$ cat src/rtl/instruction_fetch.sv
// Byte-serial instruction fetch: reads a one- or two-byte instruction from a
// registered program memory and presents it to the decoder with valid/ready.
module instruction_fetch #(
  parameter logic [7:0] RESET_VECTOR = 8'h00
) (
  input  logic       clk,
  input  logic       resetN,
  output logic [7:0] programAddress,
  input  logic [7:0] programMemoryOutput,
  output logic       instrValid,
  input  logic       instrReady,
  output logic [7:0] instrOpcode,
  output logic [7:0] instrOperand,
  output logic       instrHasOperand,
  output logic [7:0] instrPc,
  input  logic       jumpEnable,
  input  logic [7:0] jumpTarget
);

  typedef enum logic [2:0] {
    FETCH_OP  = 3'd0,
    READ_OP   = 3'd1,
    FETCH_ARG = 3'd2,
    READ_ARG  = 3'd3,
    PRESENT   = 3'd4
  } state_t;

  state_t     state;
  state_t     nextState;
  logic [7:0] pc;
  logic [7:0] nextPc;
  logic       opIsTwoByte;

  function automatic logic isTwoByte(input logic [7:0] op);
    return ((op >= 8'h01) && (op <= 8'h07)) || ((op >= 8'h14) && (op <= 8'h17));
  endfunction

  always_comb opIsTwoByte = isTwoByte(programMemoryOutput);

  // Address arithmetic wraps naturally in 8 bits.
  always_comb nextPc = pc + (instrHasOperand ? 8'd2 : 8'd1);

  always_ff @(posedge clk or negedge resetN) begin
    if (!resetN) begin
      state <= FETCH_OP;
    end else begin
      state <= nextState;
    end
  end

  always_comb begin
    nextState = state;
    if (jumpEnable) begin
      nextState = FETCH_OP;
    end else begin
      case (state)
        FETCH_OP:  nextState = READ_OP;
        READ_OP:   nextState = opIsTwoByte ? FETCH_ARG : PRESENT;
        FETCH_ARG: nextState = READ_ARG;
        READ_ARG:  nextState = PRESENT;
        PRESENT:   nextState = instrReady ? FETCH_OP : PRESENT;
        default:   nextState = FETCH_OP;
      endcase
    end
  end

  always_comb begin
    instrValid = 1'b0;
    if (state == PRESENT) begin
      instrValid = 1'b1;
    end
  end

  // A jump wins over every other update; a partial instruction is simply dropped.
  always_ff @(posedge clk or negedge resetN) begin
    if (!resetN) begin
      pc              <= RESET_VECTOR;
      programAddress  <= RESET_VECTOR;
      instrOpcode     <= 8'h00;
      instrOperand    <= 8'h00;
      instrHasOperand <= 1'b0;
      instrPc         <= RESET_VECTOR;
    end else if (jumpEnable) begin
      pc             <= jumpTarget;
      programAddress <= jumpTarget;
    end else begin
      case (state)
        READ_OP: begin
          instrOpcode     <= programMemoryOutput;
          instrPc         <= pc;
          instrHasOperand <= opIsTwoByte;
          instrOperand    <= 8'h00;
          if (opIsTwoByte) begin
            programAddress <= pc + 8'd1;
          end
        end
        READ_ARG: begin
          instrOperand <= programMemoryOutput;
        end
        PRESENT: begin
          if (instrReady) begin
            pc             <= nextPc;
            programAddress <= nextPc;
          end
        end
        default: begin
        end
      endcase
    end
  end

endmodule

$ cat config.mk
export PLATFORM = ihp-sg13g2
export DESIGN_NAME = instruction_fetch
export DESIGN_NICKNAME = d
export VERILOG_FILES = /design/src/rtl/instruction_fetch.sv
export SDC_FILE = /design/constraint.sdc
export NUM_CORES = 1
export LEC_CHECK = 0
export ABC_AREA = 1
export ABC_CLOCK_PERIOD_IN_PS = 1650
export CELL_PAD_IN_SITES_DETAIL_PLACEMENT = 0
export CELL_PAD_IN_SITES_GLOBAL_PLACEMENT = 1
export CORE_MARGIN = 35
export CORE_UTILIZATION = 35
export CTS_CLUSTER_DIAMETER = 50
export CTS_CLUSTER_SIZE = 6
export DETAILED_ROUTE_END_ITERATION = 10
export DONT_BUFFER_PORTS = 1
export PLACE_DENSITY_LB_ADDON = 0.05
export SYNTH_ARGS = -nofsm -noshare
export SYNTH_HDL_FRONTEND = slang
export SYNTH_SLANG_ARGS = --single-unit
$ cat constraint.sdc
create_clock -name clk -period 1.65 [get_ports clk]
set_clock_uncertainty 0.15 [all_clocks]
set_input_delay 0.2475 -clock clk [delete_from_list [all_inputs] [get_ports clk]]
set_output_delay 0.2475 -clock clk [all_outputs]
set_load 0.05 [all_outputs]
$ cat ihp-sg13g2_excerpts/config.mk
# Some lines of ihp-sg13g2/config.mk
# A value set with ?= is a default, which the design's own settings replace.
export DONT_USE_CELLS += \
sg13g2_lgcp_1 \
sg13g2_sighold \
sg13g2_slgcp_1 \
sg13g2_dfrbp_2
export MIN_ROUTING_LAYER    ?= Metal2
export MAX_ROUTING_LAYER    ?= Metal5
$ cat ihp-sg13g2_excerpts/tech.lef
# Some lines of ihp-sg13g2/lef/sg13g2_tech.lef
LAYER Metal1
  TYPE ROUTING ;
  DIRECTION HORIZONTAL ;
  PITCH 0.42 ;
  WIDTH 0.16 ;
END Metal1
LAYER Metal2
  TYPE ROUTING ;
  DIRECTION VERTICAL ;
  PITCH 0.48 ;
  WIDTH 0.20 ;
END Metal2
LAYER Metal3
  TYPE ROUTING ;
  DIRECTION HORIZONTAL ;
  PITCH 0.42 ;
  WIDTH 0.20 ;
END Metal3
LAYER Metal4
  TYPE ROUTING ;
  DIRECTION VERTICAL ;
  PITCH 0.48 ;
  WIDTH 0.20 ;
END Metal4
LAYER Metal5
  TYPE ROUTING ;
  DIRECTION HORIZONTAL ;
  PITCH 0.42 ;
  WIDTH 0.20 ;
END Metal5
# Some lines of ihp-sg13g2/lef/sg13g2_stdcell.lef
SITE CoreSite
  CLASS CORE ;
  SIZE 0.48 BY 3.78 ;
END CoreSite
$ cat ihp-sg13g2_excerpts/setRC.tcl
# Some lines of ihp-sg13g2/setRC.tcl
# kohm/um and pF/um, for estimates until the routed wires are extracted.
set_layer_rc -layer Metal2 -resistance 2.53519E-03 -capacitance 1.69121E-04
set_layer_rc -layer Metal3 -resistance 1.54329E-03 -capacitance 1.82832E-04
set_layer_rc -layer Metal4 -resistance 6.31424E-04 -capacitance 1.66454E-04
set_layer_rc -layer Metal5 -resistance 6.84051E-04 -capacitance 8.57431E-05
set_wire_rc -signal -resistance 2.07259E-03 -capacitance 1.73072E-04
set_wire_rc -clock -resistance 2.48603E-03 -capacitance 1.44812E-04
$ cat ihp-sg13g2_excerpts/cells.lib
/* Parts of the Liberty data used for synthesis and timing (excerpt, values as in the source).
   Cells: for some kinds of gate, the type with the most total area after synthesis of the first
   run. Some cells of the worst setup path after layout of the first run are included. Some of that
   path's arcs have their delay table, with only the index points near the path's slews and loads.
   Where several tables fit an arc's edges, the slowest sets its delay; tables that set no delay on
   this path are left out. Everything else is left out. */
/* ihp-sg13g2/lib/sg13g2_stdcell_typ_1p20V_25C.lib */
library (sg13g2_stdcell_typ_1p20V_25C) {
  delay_model : table_lookup;
  capacitive_load_unit (1,pf);
  leakage_power_unit : "1pW";
  time_unit : "1ns";
  voltage_unit : "1V";
  nom_temperature : 25;
  nom_voltage : 1.2;
  operating_conditions (sg13g2_stdcell_typ_1p20V_25C) {
    process : 1;
    temperature : 25;
    voltage : 1.2;
  }
  lu_table_template (TIMING_DELAY_7x7ds1) {
    variable_1 : input_net_transition;
    variable_2 : total_output_net_capacitance;
  }
  cell (sg13g2_a21oi_1) {
    area : 9.072;
    cell_leakage_power : 114.477;
    pin (Y) {
      direction : "output";
      function : "!((A1*A2)+B1)";
    }
    pin (A1) {
      direction : "input";
      capacitance : 0.00301392;
    }
    pin (A2) {
      direction : "input";
      capacitance : 0.00304949;
    }
    pin (B1) {
      direction : "input";
      capacitance : 0.00287829;
    }
  }
  cell (sg13g2_dfrbpq_1) {
    area : 48.9888;
    cell_leakage_power : 510.516;
    pin (Q) {
      direction : "output";
      function : "IQ";
    }
    pin (CLK) {
      direction : "input";
      capacitance : 0.00276968;
    }
    pin (D) {
      direction : "input";
      capacitance : 0.00141962;
    }
    pin (RESET_B) {
      direction : "input";
      capacitance : 0.00508666;
    }
    ff (IQ,IQN) {
      clear : "RESET_B'";
      clocked_on : "CLK";
      next_state : "D";
    }
  }
  cell (sg13g2_dlygate4sd3_1) {
    area : 16.3296;
    pin (X) {
      direction : "output";
      function : "A";
      timing () {
        related_pin : "A";
        timing_sense : positive_unate;
        timing_type : combinational;
        cell_fall (TIMING_DELAY_7x7ds1) {
          index_1 ("0.0186, 0.0966");
          index_2 ("0.001, 0.0234");
          values ( \
            "0.35893, 0.437052", \
            "0.402075, 0.480173" \
          );
        }
      }
    }
    pin (A) {
      direction : "input";
      capacitance : 0.00150175;
    }
  }
  cell (sg13g2_inv_1) {
    area : 5.4432;
    pin (Y) {
      direction : "output";
      function : "!(A)";
      timing () {
        related_pin : "A";
        timing_sense : negative_unate;
        timing_type : combinational;
        cell_rise (TIMING_DELAY_7x7ds1) {
          index_1 ("0.0186, 0.0966");
          index_2 ("0.001, 0.0234, 0.039");
          values ( \
            "0.0205647, 0.0848969, 0.128137", \
            "0.0398334, 0.127379, 0.172342" \
          );
        }
      }
    }
    pin (A) {
      direction : "input";
      capacitance : 0.00286745;
    }
  }
  cell (sg13g2_nand2_1) {
    area : 7.2576;
    cell_leakage_power : 81.2456;
    pin (Y) {
      direction : "output";
      function : "!(A*B)";
      timing () {
        related_pin : "A";
        timing_sense : negative_unate;
        timing_type : combinational;
        cell_rise (TIMING_DELAY_7x7ds1) {
          index_1 ("0.0186, 0.0966, 0.174");
          index_2 ("0.001, 0.0234");
          values ( \
            "0.022718, 0.0868603", \
            "0.0437056, 0.129513", \
            "0.0541793, 0.163308" \
          );
        }
      }
    }
    pin (A) {
      direction : "input";
      capacitance : 0.00288593;
    }
    pin (B) {
      direction : "input";
      capacitance : 0.00297812;
    }
  }
  cell (sg13g2_nor2_1) {
    area : 7.2576;
    cell_leakage_power : 82.9235;
    pin (Y) {
      direction : "output";
      function : "!(A+B)";
      timing () {
        related_pin : "B";
        timing_sense : negative_unate;
        timing_type : combinational;
        cell_fall (TIMING_DELAY_7x7ds1) {
          index_1 ("0.0186, 0.0966, 0.174");
          index_2 ("0.001, 0.0234, 0.039");
          values ( \
            "0.0219387, 0.0737406, 0.108211", \
            "0.0431965, 0.119781, 0.157191", \
            "0.0545436, 0.154157, 0.198188" \
          );
        }
      }
    }
    pin (A) {
      direction : "input";
      capacitance : 0.00304068;
    }
    pin (B) {
      direction : "input";
      capacitance : 0.00291906;
    }
  }
  cell (sg13g2_nor2b_2) {
    area : 12.7008;
    pin (Y) {
      direction : "output";
      function : "!(A+!B_N)";
      timing () {
        related_pin : "A";
        timing_sense : negative_unate;
        timing_type : combinational;
        cell_rise (TIMING_DELAY_7x7ds1) {
          index_1 ("0.0186, 0.0966");
          index_2 ("0.001, 0.0468");
          values ( \
            "0.0307219, 0.166918", \
            "0.0513053, 0.202243" \
          );
        }
      }
    }
    pin (A) {
      direction : "input";
      capacitance : 0.00567165;
    }
    pin (B_N) {
      direction : "input";
      capacitance : 0.00268047;
    }
  }
  cell (sg13g2_o21ai_1) {
    area : 9.072;
    pin (Y) {
      direction : "output";
      function : "!((A1+A2)*B1)";
      timing () {
        related_pin : "B1";
        timing_sense : negative_unate;
        timing_type : combinational;
        when : "(!A1 * A2)";
        cell_fall (TIMING_DELAY_7x7ds1) {
          index_1 ("0.0186, 0.0966, 0.174");
          index_2 ("0.001, 0.0234");
          values ( \
            "0.0305325, 0.125421", \
            "0.0513187, 0.164905", \
            "0.0623565, 0.198658" \
          );
        }
      }
    }
    pin (A1) {
      direction : "input";
      capacitance : 0.00337155;
    }
    pin (A2) {
      direction : "input";
      capacitance : 0.0033406;
    }
    pin (B1) {
      direction : "input";
      capacitance : 0.00320963;
    }
  }
}
# Word level (Yosys, flattened, before mapping)
# Index checks and enable logic that the tools add are counted.
# totals
regBits	44
inputBits	20
# classes
n_addsub	2
order_cmp	4
eq_ne	6
muxes	13
bitwise	1
reduce_logical	12
# op_table
op	n
two-way mux 8 bit	5
one-hot mux 8 bit (2 select lines)	2
one-hot mux 3 bit (5 select lines)	1
two-way mux 3 bit	3
adder 8 x 1 -> 8 bit, second input constant	1
adder 8 x 2 -> 8 bit	1
greater-or-equal comparator 8 x 1 -> 1 bit, second input constant	1
greater-or-equal comparator 8 x 5 -> 1 bit, second input constant	1
<= comparator 8 x 3 -> 1 bit, second input constant	1
<= comparator 8 x 5 -> 1 bit, second input constant	1
equality test 3 x 2 -> 1 bit, second input constant	2
inequality test 3 bit, second input constant	2
AND reduction 2 bit	3
nonzero test 2 bit	3
equality test 3 x 1 -> 1 bit, second input constant	1
equality test 3 bit, second input constant	1
logical NOT 3 bit	1
AND reduction 3 bit	1
nonzero test 3 bit	1
logical AND 1 bit	2
two-way mux 2 bit	1
logical OR 1 bit	1
two-way mux 1 bit	1
inverter 1 bit	1

# Depth between registers and ports, before layout
# Gate-level depths: netlist of the first run.
# logic_depth
depth_word	6
mapped_depth	10
depth_no_buf	10

# Worst setup path before layout of the first run
# Ideal clock, no wire load.
# synth_timing
kind	reg-to-reg
from	reg state[1]
to	reg programAddress[1]
setup_time_ns	0.124
arrival_ns	1.187
t_required_ns	1.376
path_slack_ns	0.189
stages_incl_launch_ff	8
path_buffers	1
synth_period_minus_slack_ns	1.461
cell_sequence	dfrbpq_1 > nor3_2 > nor2_2 > o21ai_1 > nor2b_2 > buf_8 > nor2_1 > a21oi_1
# synth_between
elab_chain_cells	3
# synth_rtl
item	line	rtl
start: declaration	28	state_t state;
start signal: assignment	47	state <= nextState;
equality test 3 x 1 -> 1 bit / equality test 3 bit (equally long branches)	87	case (state)
inequality test 3 bit (no source line), or another cell as far along	-	
AND reduction 3 bit (no source line) / two-way mux 8 bit (equally long branches)	-	
end signal: assignment	85	programAddress <= jumpTarget;
end signal: assignment	94	programAddress <= pc + 8'd1;
end signal: assignment	103	programAddress <= nextPc;
end: declaration	8	output logic [7:0] programAddress,
# Several ways; a longest one is shown, not always the timed one.
# A chain may end at the register's enable or synchronous reset.

# Worst setup path after layout of the first run
# layout_timing
from	in programMemoryOutput[4]
to	reg programAddress[5]
# layout_between
elab_chain_cells	5
# layout_rtl
item	line	rtl
start: declaration	9	input logic [7:0] programMemoryOutput,
greater-or-equal comparator 8 x 1 -> 1 bit, or another cell as far along	35	return ((op >= 8'h01) && (op <= 8'h07)) || ((op >= 8'h14) && (op <= 8'h17));
logical AND 1 bit	35	
logical OR 1 bit *	35	
inequality test 3 bit (no source line) *	-	
AND reduction 3 bit (no source line) *	-	
# Mark *: on every way between the ends. The rest lies on a longest branch, timed or not.

# Cells and area after synthesis of the first run, for the excerpt's cell types
# synth_cells_by_type
cell_type	n	area_um2
dfrbpq_1	44	2155.5
a21oi_1	32	290.3
nand2_1	40	290.3
nor2_1	37	268.5
o21ai_1	21	190.5
inv_1	26	141.5
nor2b_2	1	12.7
types not in the excerpt (21)	62	651.1
all cells	263	4000.5

# Slew, load and delay along the final worst setup path of the first run
# Loads are pin plus wire capacitance. Wire resistance can move a delay away from a plain table lookup.
# layout_launch
kind	input-to-reg
input_arrival_ns	0.2475
# layout_arcs
cell_type	arc	edge_in_out	input_wire_delay_ns	in_slew_ns	fanout	load_cap_pF	cell_delay_ns	t_out_ns
dlygate4sd3_1	A -> X	fall -> fall	0.0000	0.0001	1	0.0041	0.3594	0.6069
inv_1	A -> Y	fall -> rise	0.0000	0.0399	3	0.0118	0.0599	0.6669
o21ai_1	B1 -> Y	rise -> fall	0.0001	0.0576	1	0.0069	0.0682	0.7351
nand2_1	A -> Y	fall -> rise	0.0001	0.0560	1	0.0080	0.0560	0.7912
nand2_1	B -> Y	rise -> fall	0.0001	0.0484	3	0.0184	0.1201	0.9115
nand2_2	A -> Y	fall -> rise	0.0004	0.1316	3	0.0114	0.0661	0.9779
nand2_1	A -> Y	rise -> fall	0.0001	0.0516	1	0.0061	0.0628	1.0408
nor2b_2	A -> Y	fall -> rise	0.0000	0.0502	6	0.0280	0.1225	1.1633
buf_2	A -> X	rise -> rise	0.0006	0.1320	8	0.0359	0.1589	1.3227
nand2_1	A -> Y	rise -> fall	0.0007	0.0840	1	0.0035	0.0615	1.3849
nor2_1	A -> Y	fall -> rise	0.0000	0.0435	1	0.0040	0.0672	1.4522
nor2_1	B -> Y	rise -> fall	0.0000	0.0583	1	0.0020	0.0357	1.4879
# layout_capture
arrival_ns	1.4879
t_required_ns	1.6175
path_slack_ns	0.1296

==> results of run 1 <==
-- flip-flops by register name (all words and copies together) (netlist names) --
name,count
instrHasOperand,1
instrOpcode,8
instrOperand,8
instrPc,8
pc,8
programAddress,8
state,3
-- power by group through the flow --
| stage | clock network (mW) | registers, mW | logic [mW] |
|---|---|---|---|
| after floorplan | 0 | 2.16 | 0.337 |
| after global routing | 0.523 | 2.22 | 0.549 |
| after detailed placement | 0 | 2.23 | 0.434 |
| final | 0.457 | 2.19 | 0.478 |
| after global placement | 0 | 2.23 | 0.434 |
| after CTS | 0.479 | 2.21 | 0.482 |
-- stage by stage --
stage | power (mW) | setup slack (ns) | cell area, um^2 | utilization
after detailed placement | 2.66 | 0.233 | 4010 | 0.369
after floorplan | 2.50 | 0.189 | 4000 | -
after CTS | 3.17 | 0.123 | 4460 | 0.410
after global routing | 3.30 | 0.0117 | 4480 | 0.412
final | 3.12 | 0.130 | 4480 | 0.412
after global placement | 2.67 | 0.266 | 4010 | 0.369
-- cells in the mapped netlist, drive strengths merged --
library cell,instances,area [um^2]
a21o,2,25.4
a21oi,32,290
a22oi,6,65.1
and2,1,9.07
and3,2,25.4
buf,9,99.8
dfrbpq,44,2160
inv,29,178
nand2,41,301
nand2b,1,9.07
nand3,13,118
nand3b,1,12.7
nand4,3,32.7
nor2,40,301
nor2b,10,94.3
nor3,5,52.6
nor4,1,10.9
o21ai,21,191
xnor2,2,29.0
-- worst reg2reg max path: stages (launching register included) --
cell      delay [ns]
dfrbpq_1        0.23
nor3_2          0.15
nor2_2          0.10
a21oi_1         0.18
inv_2           0.15
buf_2           0.14
nor2b_1         0.10
a22oi_1         0.07
-- metal layers --
layer   routed length [um]  part of all wire  vias to the layer above  global-route usage
Metal3                4250              0.44                       13              0.0673
Metal4                  82            0.0085                        0                   0
Metal1                   -                 -                      979                   -
Metal2                5370              0.55                      814               0.106
Metal5                   0                 0                        -                   0
-- final timing paths --
path / startpoint / end / slack, ns / cells past startpoint
worst max-delay path: programMemoryOutput[4] / programAddress[5] / 0.13 / 12
worst min-delay path: jumpEnable / pc[4] / 0.04 / 3
worst max register to register: state[1] / pc[4] / 0.27 / 7
worst min register to register: state[2] / state[0] / 0.16 / 1
max in group asynchronous: resetN / programAddress[2] / 0.63 / 2
min in group asynchronous: resetN / state[0] / 0.36 / 1
-- cell type report --
| type | count | area [um^2] |
|---|---|---|
| fillers | 690 | 6390 |
| flip-flops and latches | 44 | 2160 |
| multi-input cells | 181 | 1570 |
| repair buffers | 36 | 428 |
| inverters | 29 | 178 |
| clock buffers | 9 | 131 |
| clock inverters | 4 | 21.8 |
-- cell families (layout without fill, tap and decap cells) --
kind of cell    count (synthesis)  after routing  synth area share
xor+xnor                        2              2           0.00726
simple gates                  118            118             0.242
flops                          44             44             0.539
compound gates                 61             61             0.143
buf+inv                        38             78            0.0694
==> flow_summary.toml, run 1 <==
[synth]
netlist_instances = 263
yosys_warnings = 1
synth_area_um2 = 4000
ys_seq_area_frac = 0.539
avgSynthCellArea_um2 = 15.2
ys_seq_elements = 44
syn-num-nets = 283
ys_types = 28

[setup_path]
critPathTopFamily = "simple AND/OR/NAND/NOR gates"
critPathSlowestCell = "dlygate4sd3_1"
worstPathMaxFanout = 8
cp_num_buf_inv = 3
path_cells = "dlygate4sd3_1 > inv_1 > o21ai_1 > nand2_1 > nand2_1 > nand2_2 > nand2_1 > nor2b_2 > buf_2 > nand2_1 > nor2_1 > nor2_1"
worst_ep_required_time_ns = 1.62
critPathArrivalTime_ns = 1.49
crit_top_cell = "nand2_1"
crit_path_end_kind = "flop"
startpoint_type = "primary input"
cpPeakStageDelay_ns = 0.36
path_class = "primary input to flop"

[cts]
cts_hold_buf = 18
ctsResizeCount = 0
clkSinkCount = 44
clk_pin_slew_worst_paths_ns = 0.05
cts_tree = "done"
postCtsSetupBuffers = 0
cts_htree_levels = 3
clockBufferDepth = 2
cts_root_buffer = "buf_4"
cts_made_buffers = 9
clk_latency_ns = 0.23

[floorplanning]
io-pin-count = 54
die_area_um2 = 31300
die_w_um = 177
initial_utilization = 0.368
row_count = 27
core_um2 = 10900
nWellTaps = 0
die_y_um = 177

[global_route]
grt.overflow.total = 0
grt_max_degree = 14
grt_pass1_wl_um = 14400
grt_pass1_vias = 1959
track_usage = 0.0424
antenna_found_initial = 0

[sta]
slew_viol_final = 0
setup_viol = 0
period_minus_slack_ns = 1.52
max_slew_margin = 0.881
tns_ns = 0
drv_fanout = 0
fin_crit_sh = 0.921
worstMarginPinSlew_ns = 0.299
fmax_mhz = 658
finalHoldViolCount = 0
rsz0062_at_grt = "no"
whs_ns = 0.0381

[final_layout]
diodes = 0
layout-drive-gt1-share = 0.0660
layout_common_cells = "dfrbpq_1 (44), nand2_1 (40), nor2_1 (37)"
areaGrowthSynthToFinish_pct = 12.0
mostFrequentLayoutCell = "dfrbpq_1"
stdcell_count = 303
fin_nets = 321

[place]
dp.cells = 269
io_buffers = 0
gp_congestion = 0.482
dp_hpwl_um = 6930

[power]
p_sw_frac = 0.317
p_leak_nw = 418
powerDensity_nw_per_um2 = 697
power_frac_comb = 0.153
power.share.sequential = 0.701
irDropWorstVdd_v = 0.00517
clkPwrFrac = 0.146
p_sw_mw = 0.990
p_int_mw = 2.13

[detailed_routing]
drc = 0
wl_per_cell_um = 32.0
routed_wirelength_um = 9700
dr.first_iter.drc_count = 73
firstDrtPassIters = 4
vias = 1806
ant_nets = 0
vias_per_cell = 5.96

[worst_hold_path]
hp-class = "primary input to flop"

[flow_run]
maxCapViolCount = 0

[status]
outcome = "completed"
No activity file was read; power rests on OpenSTA's default activity.
==> run 2, diff against run 1 <==
--- a/config.mk
+++ b/config.mk
@@ -7,14 +7,13 @@
 export LEC_CHECK = 0
 export ABC_AREA = 1
 export ABC_CLOCK_PERIOD_IN_PS = 1650
-export CELL_PAD_IN_SITES_DETAIL_PLACEMENT = 0
-export CELL_PAD_IN_SITES_GLOBAL_PLACEMENT = 1
 export CORE_MARGIN = 35
 export CORE_UTILIZATION = 35
 export CTS_CLUSTER_DIAMETER = 50
 export CTS_CLUSTER_SIZE = 6
 export DETAILED_ROUTE_END_ITERATION = 10
 export DONT_BUFFER_PORTS = 1
+export GPL_ROUTABILITY_DRIVEN = 0
 export PLACE_DENSITY_LB_ADDON = 0.05
 export SYNTH_ARGS = -nofsm -noshare
 export SYNTH_HDL_FRONTEND = slang
==> run 2 against run 1 <==
Against the previous run: hold slack improved by 0.0025 ns; largest power group unchanged; critical path type unchanged; die area did not move; largest cell class unchanged; maximum frequency rose by 1.3%; sequential cell count did not move; critical path depth did not move; first-iteration DRC count rose by 30%; core utilization fell by 0.48 points.
==> flow_summary.toml, run 2 (synthesized netlist as in run 1, its figures left out) <==
[cts]
postCtsSetupBuffers = 0
clk_pin_slew_worst_paths_ns = 0.05
clk_latency_ns = 0.24
cts_root_buffer = "buf_4"
cts_made_buffers = 9
cts_htree_levels = 3
cts_tree = "done"
clockBufferDepth = 2
clkSinkCount = 44

[detailed_routing]
ant_nets = 0
top_layer = "Metal4"
routed_wirelength_um = 9640
dr.first_iter.drc_count = 95
routed-wl-metal3_um = 4060
route.metal4.wl_um = 69
firstDrtPassIters = 4
vias_per_cell = 6.11
vias = 1828
wl_metal2_um = 5510
drc = 0
wl_per_cell_um = 32.3

[worst_hold_path]
hp-class = "primary input to flop"
holdPathStages = 3

[final_layout]
stdcell_count = 299
areaGrowthSynthToFinish_pct = 10.7
layout-drive-gt1-share = 0.0635
diodes = 0
final_util = 0.407
fin_nets = 317
layout_common_cells = "dfrbpq_1 (44), nand2_1 (40), nor2_1 (37)"
mostFrequentLayoutCell = "dfrbpq_1"

[global_route]
grt_pass1_wl_um = 14100
grt_max_degree = 18
grt.overflow.total = 0
antenna_found_initial = 0
track_usage = 0.0418
grt_pass1_vias = 1924

[floorplanning]
initial_utilization = 0.368
core_um2 = 10900
die_w_um = 177
die_y_um = 177
die_area_um2 = 31300
row_count = 27
io-pin-count = 54
nWellTaps = 0

[sta]
tns_ns = 0
finalHoldViolCount = 0
period_minus_slack_ns = 1.50
fin_crit_sh = 0.910
setup_viol = 0
whs_ns = 0.0406
worstMarginPinSlew_ns = 0.372
max_slew_margin = 0.852
drv_fanout = 0
fmax_mhz = 666
slew_viol_final = 0
rsz0062_at_grt = "no"

[setup_path]
critPathArrivalTime_ns = 1.48
path_cells = "dlygate4sd3_1 > inv_1 > o21ai_1 > nand2_1 > nand2_1 > nand2_2 > nand2_1 > nor2b_2 > buf_8 > nand2_1 > nor2_1 > nor2_1"
path_class = "primary input to flop"
r2r_cells = 7
crit_path_end_kind = "flop"
critPathTopFamily = "simple AND/OR/NAND/NOR gates"
worstPathMaxFanout = 8
startpoint_type = "primary input"
worst_ep_required_time_ns = 1.63
cp_num_cells = 12
cp_num_buf_inv = 3
cpPeakStageDelay_ns = 0.36
critPathSlowestCell = "dlygate4sd3_1"
crit_top_cell = "nand2_1"

[power]
p_leak_nw = 416
power_mw = 3.13
powerDensity_nw_per_um2 = 706
irDropWorstVdd_v = 0.0108

[place]
dp.cells = 268
io_buffers = 0
dp_hpwl_um = 7110

[status]
outcome = "completed"

[flow_run]
maxCapViolCount = 0
## run 2: changes by cell type in the layout (fill, tap and decap cells not counted), sizes merged
cell         change
dlygate4sd3      -4
## run 2: worst min-delay path: cells and delay by family
family | cells | cell delay (ns)
simple gates | 1 | 0.05
compound gates | 2 | 0.08
## run 2: metrics by stage
| step | worst slack [ns] | area [um^2] |
|---|---|---|
| floorplan | 0.189 | 4000 |
| global placement | 0.210 | 4020 |
| detailed placement | 0.184 | 4020 |
| CTS | 0.127 | 4400 |
| global route | 0.0265 | 4430 |
| finish | 0.149 | 4430 |
## run 2: layer usage
layer,up-vias,track usage
Metal5,-,0
Metal4,0,0
Metal3,16,0.0643
Metal2,841,0.107
Metal1,971,-
## run 2: layout make-up
type | count | area, um^2
Fill cell | 711 | 6450
Sequential cell | 44 | 2160
Multi-Input combinational cell | 181 | 1570
Timing Repair Buffer | 32 | 376
Inverter | 29 | 178
Clock buffer | 9 | 131
Clock inverter | 4 | 21.8
## run 2: path summary, 6_finish.rpt
path                            slack [ns]                   start                 to
worst max-delay path                  0.15  programMemoryOutput[4]  programAddress[4]
worst min-delay path                  0.04              jumpEnable              pc[4]
worst max register to register        0.16                state[1]  programAddress[1]
worst min register to register        0.16                state[2]           state[0]
max in group asynchronous             0.34                  resetN         instrPc[3]
min in group asynchronous             0.42                  resetN         instrPc[4]
## run 2: repair_timing
action	CTS	global route
endpoints found under the hold margin	31	0
gates resized for setup	0	0
hold buffers	14	0
## run 2: where the power goes
group | internal [mW] | total [mW] | switching [mW]
clock | 0.208 | 0.460 | 0.251
combinational | 0.185 | 0.480 | 0.295
sequential | 1.74 | 2.19 | 0.448
total | 2.13 | 3.13 | 0.994
==> run 3, diff against run 2 <==
--- a/config.mk
+++ b/config.mk
@@ -5,8 +5,8 @@
 export SDC_FILE = /design/constraint.sdc
 export NUM_CORES = 1
 export LEC_CHECK = 0
-export ABC_AREA = 1
 export ABC_CLOCK_PERIOD_IN_PS = 1650
+export CORE_ASPECT_RATIO = 1.5
 export CORE_MARGIN = 35
 export CORE_UTILIZATION = 35
 export CTS_CLUSTER_DIAMETER = 50
@@ -15,6 +15,7 @@
 export DONT_BUFFER_PORTS = 1
 export GPL_ROUTABILITY_DRIVEN = 0
 export PLACE_DENSITY_LB_ADDON = 0.05
+export SLEW_MARGIN = 40
 export SYNTH_ARGS = -nofsm -noshare
 export SYNTH_HDL_FRONTEND = slang
 export SYNTH_SLANG_ARGS = --single-unit
==> run 3 against run 2 <==
Against the previous run: synthesized area shrank 1.5%; power is 9.5% lower; sequential cell count unchanged; final area grew 0.66%; sequential power shrank 5%; critical path depth shrank 8; clock power fell by 1%; final cell count is 16% lower; sequential share of layout area down 0.32 points; register-to-register slack better by 0.08 ns; combinational power decreased by 37%; wire length down 3.0%; critical endpoint is now instrOpcode[4].
==> flow_summary.toml, run 3 <==
[sta]
fmax_mhz = 656
rsz0062_at_grt = "no"
slew_viol_final = 0
max_slew_margin = 0.841
worstMarginPinSlew_ns = 0.398
period_minus_slack_ns = 1.53
fin_crit_sh = 0.924
drv_fanout = 0
finalHoldViolCount = 0
setup_viol = 0
tns_ns = 0

[place]
io_buffers = 0
dp_hpwl_um = 6720

[setup_path]
crit_path_end_kind = "async pin"
r2r_cells = 6
path_class = "primary input to async pin"
startpoint_type = "primary input"
r2r_setup_slack_ns = 0.24
reg2reg_to = "programAddress[3]"
worst_ep_required_time_ns = 1.54
worstPathMaxFanout = 8
critPathArrivalTime_ns = 1.42
r2r_start = "state[1]"

[synth]
ys_seq_area_frac = 0.547
synth_flop_cell = "dfrbpq_1"
netlist_instances = 210
syn-num-nets = 230
yosys_warnings = 1
synth_commonest_cells = "dfrbpq_1 (44), mux2_1 (26), inv_1 (17), o21ai_1 (17), nand2_1 (16)"
synth_most_common_cell = "dfrbpq_1"
ys_seq_elements = 44
post-synth-top-area-fraction = 0.547
synth_area_um2 = 3940
netlist_top_cells_area = "dfrbpq_1 (55%), mux2_1 (12%), o21ai_1 (3.9%)"
ys_types = 30
avgSynthCellArea_um2 = 18.8
synth.largest_area_cell = "dfrbpq_1"

[flow_run]
maxCapViolCount = 0

[worst_hold_path]
holdPathStages = 2
whs_endpoint = "pc[6]"
hp-class = "primary input to flop"
worstHoldStart = "jumpTarget[6]"

[floorplanning]
initial_utilization = 0.366
die_y_um = 200
die_area_um2 = 31300
core_um2 = 10800
nWellTaps = 0
die_w_um = 157
io-pin-count = 54
row_count = 33

[final_layout]
areaGrowthSynthToFinish_pct = 13.1
layout_common_cells = "dfrbpq_1 (44), mux2_1 (26), inv_1 (21)"
layout-drive-gt1-share = 0.0637
fin_nets = 269
mostFrequentLayoutCell = "dfrbpq_1"
diodes = 0

[cts]
cts_made_buffers = 9
ctsResizeCount = 0
clk_latency_ns = 0.23
cts_tree = "done"
postCtsSetupBuffers = 0
clk_pin_slew_worst_paths_ns = 0.05
clkSinkCount = 44
cts_hold_buf = 17
clockBufferDepth = 2
cts_root_buffer = "buf_4"
cts_htree_levels = 3

[status]
outcome = "completed"

[detailed_routing]
drc = 0
firstDrtPassIters = 4
vias_per_cell = 6.52
vias = 1637
wl_per_cell_um = 37.3
routed_wirelength_um = 9360
dr.first_iter.drc_count = 83
ant_nets = 0

[global_route]
grt.overflow.total = 0
grt_pass1_vias = 1752
antenna_found_initial = 0
grt_max_degree = 23
grt_pass1_wl_um = 13400
track_usage = 0.0403

[power]
clkPwrFrac = 0.161
p_sw_mw = 0.768
power_mw = 2.83
p_leak_nw = 419
irDropWorstVdd_v = 0.00465
p_sw_frac = 0.271
p_int_mw = 2.06
powerDensity_nw_per_um2 = 635
power_frac_comb = 0.107
power.share.sequential = 0.732
==> run 3: cell count changes in the layout (fill, tap and decap cells not counted), sizes merged, moves of 3 or more <==
cell	before	now
a21oi	32	7
a221oi	0	5
a22oi	6	2
dlygate4sd3	14	19
inv	33	21
mux2	0	27
nand2	41	17
nand2b	1	4
nor2	40	12
nor2b	10	4
nor3	5	10
nor4	1	5
o21ai	21	17
==> run 3: cells by family (layout without fill, tap and decap cells) <==
family          after synthesis  after routing  synth area share
mux                          27             27             0.125
compound gates               34             34            0.0902
flops                        44             44             0.547
xor+xnor                      5              5            0.0184
simple gates                 73             73             0.167
buf+inv                      27             68            0.0534
==> run 3: area by class of cell <==
| class | count | area (um^2) |
|---|---|---|
| inverters | 17 | 92.5 |
| clock buffers | 9 | 131 |
| fillers | 652 | 6320 |
| repair buffers | 38 | 481 |
| multi-input cells | 139 | 1580 |
| clock inverters | 4 | 21.8 |
| flip-flops and latches | 44 | 2160 |
==> run 3: worst max-delay path by stage <==
stage	end	startpoint
5_1_grt	state[2]	resetN
3_5_place_dp	programAddress[7]	programMemoryOutput[6]
6_report	instrOpcode[4]	resetN
3_3_place_gp	programAddress[2]	programMemoryOutput[6]
2_1_floorplan	pc[0]	state[0]
4_1_cts	programAddress[7]	state[2]
==> run 3: routing by layer <==
metal / vias up / wire length (um) / track usage
Metal5: - / 0 / 0
Metal2: 770 / 5030 / 0.0997
Metal1: 849 / - / -
Metal3: 18 / 4240 / 0.0650
Metal4: 0 / 85 / 0
==> run 3: power groups by stage <==
stage	Clock (mW)	Combinational [mW]	Sequential, mW
floorplan	0	0.220	2.04
global placement	0	0.248	2.11
detailed placement	0	0.253	2.11
CTS	0.474	0.298	2.10
global route	0.515	0.336	2.11
finish	0.454	0.304	2.07
==> run 3: worst max-delay path, cell delays in order <==
cell and delay, ns:
dlygate4sd3_1 0.37, buf_1 0.23, buf_1 0.28, buf_1 0.28
==> run 3: through the flow <==
| step | setup slack (ns) | std cells | hold WS [ns] | cell area [um^2] | util |
|---|---|---|---|---|---|
| after floorplan | 0.317 | 210 | 0.131 | 3940 | - |
| after global placement | 0.174 | 212 | 0.151 | 3940 | 0.366 |
| after detailed placement | 0.168 | 212 | 0.160 | 3940 | 0.366 |
| after CTS | 0.232 | 242 | 0.00125 | 4370 | 0.406 |
| after global routing | 0.0585 | 251 | 0.00146 | 4460 | 0.414 |
| final | 0.125 | 251 | 0.0140 | 4460 | 0.414 |
